$ cat src/rtl/fir_filter.sv
// Direct-form FIR filter for unsigned samples with a live, unlatched coefficient vector.
// One sample in and one saturated, registered sample out on every clock.
module fir_filter #(
   parameter int unsigned IPL = 4,
   parameter int unsigned CEL = 4,
   parameter int unsigned OPL = 6,
   parameter int unsigned IPD = 5
) (
   input  logic                 clk,
   input  logic                 rst,
   input  logic [IPL-1:0]       X,
   input  logic [CEL*IPD-1:0]   c,
   output logic [OPL-1:0]       Y
);

   localparam int unsigned PRD_W = IPL + CEL;
   localparam int unsigned ACC_W = PRD_W + $clog2(IPD);

   logic [IPL-1:0]   dly [1:IPD-1];
   logic [ACC_W-1:0] acc_c;
   logic [OPL-1:0]   sat_c;

   // Tap 0 uses the live input; the remaining taps use the pre-edge delay line.
   always_comb begin
      acc_c = ACC_W'(PRD_W'(c[0 +: CEL]) * PRD_W'(X));
      for (int k = 1; k < int'(IPD); k++) begin
         acc_c = acc_c + ACC_W'(PRD_W'(c[k*CEL +: CEL]) * PRD_W'(dly[k]));
      end
   end

   // Clamp to full scale instead of wrapping.
   if (ACC_W > OPL) begin : g_sat
      assign sat_c = (|acc_c[ACC_W-1:OPL]) ? '1 : acc_c[OPL-1:0];
   end else begin : g_nosat
      assign sat_c = OPL'(acc_c);
   end

   always_ff @(posedge clk) begin
      if (rst) begin
         for (int k = 1; k < int'(IPD); k++) begin
            dly[k] <= '0;
         end
         Y <= '0;
      end else begin
         dly[1] <= X;
         for (int k = 2; k < int'(IPD); k++) begin
            dly[k] <= dly[k-1];
         end
         Y <= sat_c;
      end
   end

endmodule

$ cat config.mk
export PLATFORM = asap7
export DESIGN_NAME = fir_filter
export DESIGN_NICKNAME = d
export VERILOG_FILES = /design/src/rtl/fir_filter.sv
export SDC_FILE = /design/constraint.sdc
export NUM_CORES = 1
export LEC_CHECK = 0
export BUFFER_PORTS_ARGS = -buffer_cell BUFx2_ASAP7_75t_R
export CORE_ASPECT_RATIO = 0.8
export CORE_MARGIN = 1
export CORE_UTILIZATION = 54
export CORNER = BC
export CTS_BUF_LIST = BUFx16f_ASAP7_75t_R
export DETAILED_ROUTE_END_ITERATION = 10
export PLACE_DENSITY_LB_ADDON = 0.15
export SLEW_MARGIN = 20
export SYNTH_ARGS = -nofsm -noshare
export SYNTH_HDL_FRONTEND = slang
export SYNTH_SLANG_ARGS = --single-unit
$ cat constraint.sdc
# times in ps, capacitances in fF
create_clock -name clk -period 650 [get_ports clk]
set_input_delay 0 -clock clk [delete_from_list [all_inputs] [get_ports clk]]
set_output_delay 0 -clock clk [all_outputs]
set_load 1 [all_outputs]
## Word level (Yosys, flattened, before mapping)

Memory sizes are Yosys's and may differ from the RTL's.
Cells that the tools add are included.

| word-level totals | value |
|---|---|
| word-level logic and storage cells | 24 |
| memories kept | 1 |
| RAM bits | 16 |
| output and inout bits | 6 |
| register bits after elaboration | 6 |

Memories:

| memory | depth | bits a word | read ports | clocked after Yosys merged registers in | wr ports | line | text |
|---|---|---|---|---|---|---|---|
| dly | 4 | 4 | 4 | 0 | 4 | 19 | `logic [IPL-1:0] dly [1:IPD-1];` |

| operators by class | value |
|---|---|
| multipliers | 5 |
| muxes and demuxes | 8 |
| bitwise operators | 4 |
| add/subtract/negate cells | 4 |
| reductions and logical operators | 1 |

Operator list:

| kind | count |
|---|---|
| 4-bit by 4-bit multiplier with 8-bit output | 5 |
| 4-bit 2-to-1 mux | 4 |
| 10-bit by 8-bit adder with 11-bit output | 1 |
| 11-bit by 8-bit adder with 11-bit output | 1 |
| 9-bit by 8-bit adder with 10-bit output | 1 |
| 8-bit by 8-bit adder with 9-bit output | 1 |
| 6-bit 2-to-1 mux | 1 |
| 5-bit OR reduction | 1 |
| 1-bit OR | 4 |
| 1-bit 2-to-1 mux | 3 |

## Depth between registers and ports, before layout

Gate-level depths: netlist of the first run.

| logic depth | value |
|---|---|
| depth after elaboration | 7 |
| mapped depth | 24 |
| depth with buffers taken out | 23 |

## Worst setup path after synthesis of the first run

Ideal clock, no wire load.

| path | value |
|---|---|
| path type | register -> register |
| from | register dly[0][9] (netlist name) |
| to | register Y[0] |
| path buffers | 1 |
| arrival | 560.1 ps |
| clock period less this slack | 571.7 ps |
| setup slack | 78.3 ps |
| cell stages (with the launch flop) | 24 |
| setup time | 11.6 ps |
| path through | DFFHQNx1 INVx1 AND2x2 XNOR2x2 XNOR2x2 FAx1 INVx1 FAx1 INVx1 FAx1 INVx1 FAx1 INVx1 FAx1 INVx1 FAx1 FAx1 INVx1 OR3x1 NAND2x1 AO32x1 AND4x1 BUFx2 AOI21x1 |

RTL lines:

| item | line | text |
|---|---|---|
| to (signal assigned) | 49 | `Y <= sat_c;` |
| to (decl) | 13 | `output logic [OPL-1:0] Y` |

==> qor.csv, run 1 <==
stage,metric,value,unit
clocking,Root Driver,BUFx16f,
sta,Worst slew margin,69.4,%
power_and_ir_drop,Psw,0.148,mW
placement,Placer Congestion,0.537,
synth,Netlist cell types,33,
sta,RSZ-0062 raised after global routing,no,
worst_setup_path,"Max FO, Critical Path",8,
power_and_ir_drop,clock power share,17.6,%
sta,TNS Setup,0,ps
power_and_ir_drop,internal power,0.223,mW
global_route,global-route wire length before repair,1530,µm
global_route,grt total ovfl,0,
sta,clk_skew,2.39,ps
detailed_routing,Routed wire per std cell,1.64,µm
clocking,H-tree depth,1,
clocking,Max Buffers Root-to-Sink,2,
power_and_ir_drop,Logic pwr share,63.6,%
power_and_ir_drop,Switching Share,39.9,%
synth,"area leader, netlist",FAx1,
floorplan,die area,136,µm²
global_route,gr usage total,8.61,%
worst_setup_path,path type of the worst setup path,reg -> reg,
floorplan,core area,89.9,µm²
detailed_routing,routed wire length,885,µm
worst_setup_path,crit path DAT,634,ps
clocking,CTS Buf Count,3,
cells_and_area,share of cells above drive strength 1,39.1,%
worst_setup_path,critical path capture point type,flip-flop,
sta,Final Hold Viols,0,
floorplan,Die W,12.8,µm
synth,Seq cells post-synth,22,
global_route,largest net degree at the start of global routing,20,
synth,"Primary FF master, synth",DFFHQNx1,
worst_hold_path,Worst Hold Class,in -> reg,
power_and_ir_drop,sequential share of power,18.8,%
power_and_ir_drop,leakage,40.2,nW
detailed_routing,DRT iter0 DRCs,96,
synth,Synth area leaders,"FAx1 (22%), DFFHQNx1 (13%), XNOR2x2 (13%)",
floorplan,starting density of the core,55.8,%
placement,Port Buffers,31,
cells_and_area,Post-layout nets,560,
worst_setup_path,Worst setup SP type,flip-flop,
flow_run,Max Cap Viol,0,
worst_setup_path,"Req. time, crit path",674,ps
synth,most common cell in the netlist,INVx1,
status,status,"complete, no violations",
clocking,Setup Buffers After CTS,0,
placement,post-DP HPWL,784,µm
detailed_routing,Post-route DRC,0,
cells_and_area,# diodes,0,
clocking,clock sinks,22,
synth,Mapped Cells,450,
clocking,post-CTS sizing,0,
synth,syn_nets,531,
floorplan,Placement Rows,31,
clocking,Worst-Skew Late Latency,30,ps
sta,Max Fclk,1.64,GHz
global_route,vias in the first global route,3387,
synth,synthesized area per cell,0.112,µm²
sta,WHS,2.37,ps
cells_and_area,Layout area overhead,8.71,%
synth,Yosys warning count,3,
floorplan,num ports,32,
detailed_routing,Routed Antenna Nets,0,
synth,"Async S/R FF share, synth",0,%
synth,Synth top cells by count,"INVx1 (120), AND2x2 (66), FAx1 (55), XNOR2x2 (40), NAND2x1 (23)",
synth,register area share after synthesis,12.8,%
sta,Setup-failing EPs final,0,
synth,area of the mapped netlist,50.2,µm²
clocking,CTS tree,built,
power_and_ir_drop,PD cells,6810,mW/mm²
detailed_routing,via count,3371,
detailed_routing,Via density,6.24,
floorplan,die height,10.6,µm
sta,"Slew Viols, Final",0,
sta,crit path time final,610,ps
detailed_routing,Pre-Repair DR Iteration Count,4,
sta,Tightest Pin Transition,98.0,ps
clocking,"Reg clk slew, reported paths",11,ps
synth,area share of the largest cell type after synthesis,22.4,%
power_and_ir_drop,Max VDD drop,3.91,mV
sta,period utilization,93.9,%
-- worst max-delay path: stages (launching register included) --
cell      delay, ps
DFFHQNx1         43
INVx1            24
AND2x2           26
FAx1             37
INVx1            18
FAx1             31
INVx1            12
FAx1             31
INVx1            13
FAx1             32
INVx1            15
FAx1             30
INVx1            13
FAx1             33
INVx1            12
FAx1             65
FAx1             40
INVx1            16
OR3x1            24
NAND2x1          10
AO32x1           19
AND4x1           43
AOI21x1          13
-- final timing paths --
path / cells past startpoint / startpoint / end / slack [ps]
max: 22 / dly[0][12] / Y[1] / 40
min: 2 / rst / dly[0][9] / 2
max reg2reg: 22 / dly[0][12] / Y[1] / 40
min reg2reg: 1 / dly[0][11] / dly[0][15] / 37
-- what timing repair did --
action / in CTS / in global routing
setup endpoints to repair: 0 / 1
hold endpoints to repair: 4 / 0
hold buffers: 4 / 0
-- cell type report --
type / instances / area (µm²)
Inverter: 125 / 5.58
Clock buffer: 3 / 0.962
Sequential cell: 22 / 6.42
Fill cell: 527 / 35.4
Multi-Input combinational cell: 292 / 37.2
Timing Repair Buffer: 35 / 2.55
Clock inverter: 1 / 0.0729
Tap cell: 62 / 1.81
-- sequential cells by signal, summed over array words and instances, names as in the netlist --
name / flops
Y: 6
dly: 16
-- placed cells by master (no fill, tap or decap), drive strengths merged, types with 4 or more instances in the layout --
master / n
FA: 55
AND3: 20
OA211: 9
AOI21: 9
OR2: 4
AND5: 4
BUF: 38
INV: 126
NOR2: 17
XOR2: 7
NAND2: 23
AND4: 8
DFFHQN: 22
OR3: 6
OA21: 5
XNOR2: 41
AND2: 66
AO21: 4
MAJ: 7
-- power groups by stage --
stage	Combinational (mW)	Clock, mW	Sequential, mW
2_1_floorplan	0.216	0	0.0711
3_3_place_gp	0.236	0	0.0714
3_5_place_dp	0.238	0	0.0715
4_1_cts	0.238	0.0661	0.0701
5_1_grt	0.248	0.0679	0.0703
6_report	0.236	0.0655	0.0699
-- metal layers --
layer	up-vias	global-route usage, %	wire, µm	part of all wire (%)
M3	179	17.8	440	50
M2	1902	20.8	355	40
M7	-	0	0	0
M1	1270	-	-	-
M5	0	1.27	16	1.8
M4	20	1.67	72	8.1
M6	0	0	0	0
-- through the flow --
step / power (mW) / std cells / utilization (%) / setup WS, ps / area (µm²)
after floorplan: 0.287 / 450 / - / 78.3 / 50.2
final: 0.372 / 540 / 60.7 / 39.9 / 54.6
after global routing: 0.386 / 540 / 60.7 / 5.91 / 54.6
after global placement: 0.307 / 532 / 59.2 / 50.0 / 53.2
after CTS: 0.375 / 540 / 60.7 / 35.9 / 54.6
after detailed placement: 0.309 / 532 / 59.2 / 37.5 / 53.2
-- cell families after synthesis --
| logic type | Yosys count | share of synthesized area [%] |
|---|---|---|
| AND/OR/NAND/NOR | 151 | 27.1 |
| buffers and inverters | 136 | 13.2 |
| adder cells (fa/ha/maj) | 62 | 24.2 |
| XOR/XNOR | 48 | 15.4 |
| AO/OA/AOI/OAI | 31 | 7.41 |
| flip-flops | 22 | 12.8 |
Power figures use the tool's default switching activity.
==> inputs of run 2 (changes only) <==
--- a/config.mk
+++ b/config.mk
@@ -12,6 +12,7 @@
 export CORNER = BC
 export CTS_BUF_LIST = BUFx16f_ASAP7_75t_R
 export DETAILED_ROUTE_END_ITERATION = 10
+export MAX_ROUTING_LAYER = M5
 export PLACE_DENSITY_LB_ADDON = 0.15
 export SLEW_MARGIN = 20
 export SYNTH_ARGS = -nofsm -noshare
==> run 2 against run 1 <==
Effect of this change:
- hold slack got worse by 0.18 ps
- combinational power barely moved
- sequential share of layout area did not move
- sequential power barely moved
- routed wire length fell by 1.1%
- flip-flop and latch count did not move
- core utilization did not move
- fmax rose by 0.91%
- global-route usage rose by 2.5 points
- critical path depth did not move
- critical endpoint is now Y[0]
- largest power group unchanged
- highest routed layer unchanged
==> qor.csv, run 2 (synthesis results as in run 1) <==
stage,metric,value,unit
worst_setup_path,CP endpoint,Y[0],
worst_setup_path,critical path startpoint,dly[0][9],
placement,Placed Cells,532,
placement,Port Buffers,31,
detailed_routing,Via density,6.20,
worst_setup_path,Worst Reg-to-Reg Cells,22,
sta,crit path time final,605,ps
sta,Worst slew margin,69.4,%
placement,Placer Congestion,0.584,
sta,Final Hold Viols,0,
sta,Tightest Pin Transition,97.9,ps
worst_hold_path,hold wc startpoint,rst,
power_and_ir_drop,Max VDD drop,3.65,mV
global_route,gr usage total,11.1,%
detailed_routing,DRT iter0 DRCs,70,
clocking,clock sinks,22,
clocking,CTS Buf Count,3,
cells_and_area,Biggest register,dly,
sta,Max Fclk,1.65,GHz
clocking,H-tree depth,1,
sta,clk_skew,2.82,ps
floorplan,core area,89.9,µm²
worst_setup_path,"Max FO, Critical Path",6,
power_and_ir_drop,Switching Share,39.9,%
cells_and_area,# diodes,0,
global_route,grt total ovfl,0,
worst_hold_path,Worst Hold Class,in -> reg,
cells_and_area,"most common cell after layout, fill and taps aside",INVx1,
cells_and_area,Layout area overhead,8.71,%
cells_and_area,Post-layout nets,560,
floorplan,die area,136,µm²
power_and_ir_drop,PD cells,6810,mW/mm²
sta,"Slew Viols, Final",0,
cells_and_area,share of cells above drive strength 1,39.1,%
detailed_routing,via count,3348,
power_and_ir_drop,leakage,40.2,nW
cells_and_area,Largest register FFs,16,
cells_and_area,most frequent cells in the layout,"INVx1 (120), AND2x2 (66), FAx1 (55)",
floorplan,die height,10.6,µm
sta,Setup-failing EPs final,0,
power_and_ir_drop,sequential share of power,18.8,%
sta,period utilization,93.0,%
detailed_routing,M4 WL,67,µm
detailed_routing,DR WL M3,429,µm
placement,post-DP HPWL,786,µm
detailed_routing,Routed wire per std cell,1.62,µm
detailed_routing,M2 Wirelength,361,µm
worst_setup_path,reg2reg setup slack,45,ps
global_route,largest net degree at the start of global routing,20,
sta,TNS Setup,0,ps
clocking,Max Buffers Root-to-Sink,2,
clocking,Root Driver,BUFx16f,
detailed_routing,Pre-Repair DR Iteration Count,4,
detailed_routing,Routed Antenna Nets,0,
floorplan,num ports,32,
cells_and_area,Finished Layout Cells,540,
worst_setup_path,critical path capture point type,flip-flop,
clocking,CTS tree,built,
power_and_ir_drop,Logic pwr share,63.6,%
detailed_routing,Post-route DRC,0,
global_route,global-route wire length before repair,1540,µm
worst_setup_path,crit path DAT,628,ps
power_and_ir_drop,clock power share,17.6,%
worst_setup_path,"Req. time, crit path",674,ps
worst_setup_path,path type of the worst setup path,reg -> reg,
sta,RSZ-0062 raised after global routing,no,
clocking,Worst-Skew Late Latency,31,ps
detailed_routing,routed wire length,875,µm
power_and_ir_drop,Psw,0.148,mW
cells_and_area,Top Registers,"dly: 16 flops, Y: 6 flops",
power_and_ir_drop,internal power,0.223,mW
floorplan,Placement Rows,31,
global_route,vias in the first global route,3347,
worst_setup_path,Worst setup SP type,flip-flop,
clocking,"Reg clk slew, reported paths",11,ps
worst_setup_path,Reg2Reg Launch Point,dly[0][9],
status,status,"complete, no violations",
floorplan,starting density of the core,55.8,%
clocking,post-CTS sizing,0,
floorplan,Die W,12.8,µm
flow_run,Max Cap Viol,0,
worst_setup_path,RR Endpoint,Y[0],
## run 2: cell counts in the layout (fill, tap and decap cells not counted)
No cell type changed its count.
## run 2: metrics by stage
stage	util [%]	hold WS (ps)	worst slack, ps	instance area, µm²	total power, mW
finish	60.7	2.19	45.4	54.6	0.372
global route	60.7	5.39	12.3	54.6	0.386
CTS	60.7	3.04	45.7	54.6	0.375
detailed placement	59.2	26.7	41.1	53.2	0.309
global placement	59.2	26.5	49.9	53.2	0.307
floorplan	-	2.95	78.3	50.2	0.287
## run 2: worst min-delay path by stage
stage | slack (ps) | cells past startpoint | to
detailed placement | 27 | 2 | dly[0][7]
floorplan | 3 | 1 | dly[0][6]
finish | 2 | 2 | dly[0][9]
global route | 5 | 2 | dly[0][13]
global placement | 26 | 2 | dly[0][7]
CTS | 3 | 2 | dly[0][9]
## run 2: cell type report
class                           instances  area [µm²]
Multi-Input combinational cell        292        37.2
Fill cell                             518        35.4
Sequential cell                        22        6.42
Inverter                              125        5.58
Timing Repair Buffer                   35        2.55
Tap cell                               62        1.81
Clock buffer                            3       0.962
Clock inverter                          1      0.0729
## run 2: routing by layer
| layer | track usage, % | vias to the layer above | part of all wire, % |
|---|---|---|---|
| M7 | - | - | 0 |
| M4 | 1.41 | 22 | 7.7 |
| M6 | - | 0 | 0 |
| M1 | - | 1272 | - |
| M5 | 1.18 | 0 | 1.8 |
| M3 | 17.5 | 170 | 49 |
| M2 | 21.3 | 1884 | 41 |
## run 2: timing repair
| item | CTS | global route |
|---|---|---|
| hold buffers | 4 | 0 |
| setup buffers | 0 | 0 |
| hold endpoints to repair | 4 | 0 |
## run 2: power by group through the flow
stage	logic, mW	clock network [mW]	registers (mW)
global placement	0.236	0	0.0714
global route	0.249	0.0669	0.0706
CTS	0.238	0.0659	0.0702
finish	0.237	0.0653	0.0700
floorplan	0.216	0	0.0711
detailed placement	0.238	0	0.0715
## run 2: worst max-delay path, cell delays in order, from the launching register on
cell	delay, ps
DFFHQNx1	45
INVx1	18
AND2x2	23
XNOR2x2	21
XNOR2x2	26
FAx1	29
INVx1	14
FAx1	32
INVx1	15
FAx1	30
INVx1	15
FAx1	31
INVx1	13
FAx1	33
INVx1	12
FAx1	67
FAx1	44
INVx1	16
OR3x1	24
NAND2x1	10
AO32x1	19
AND4x1	44
AOI21x1	13
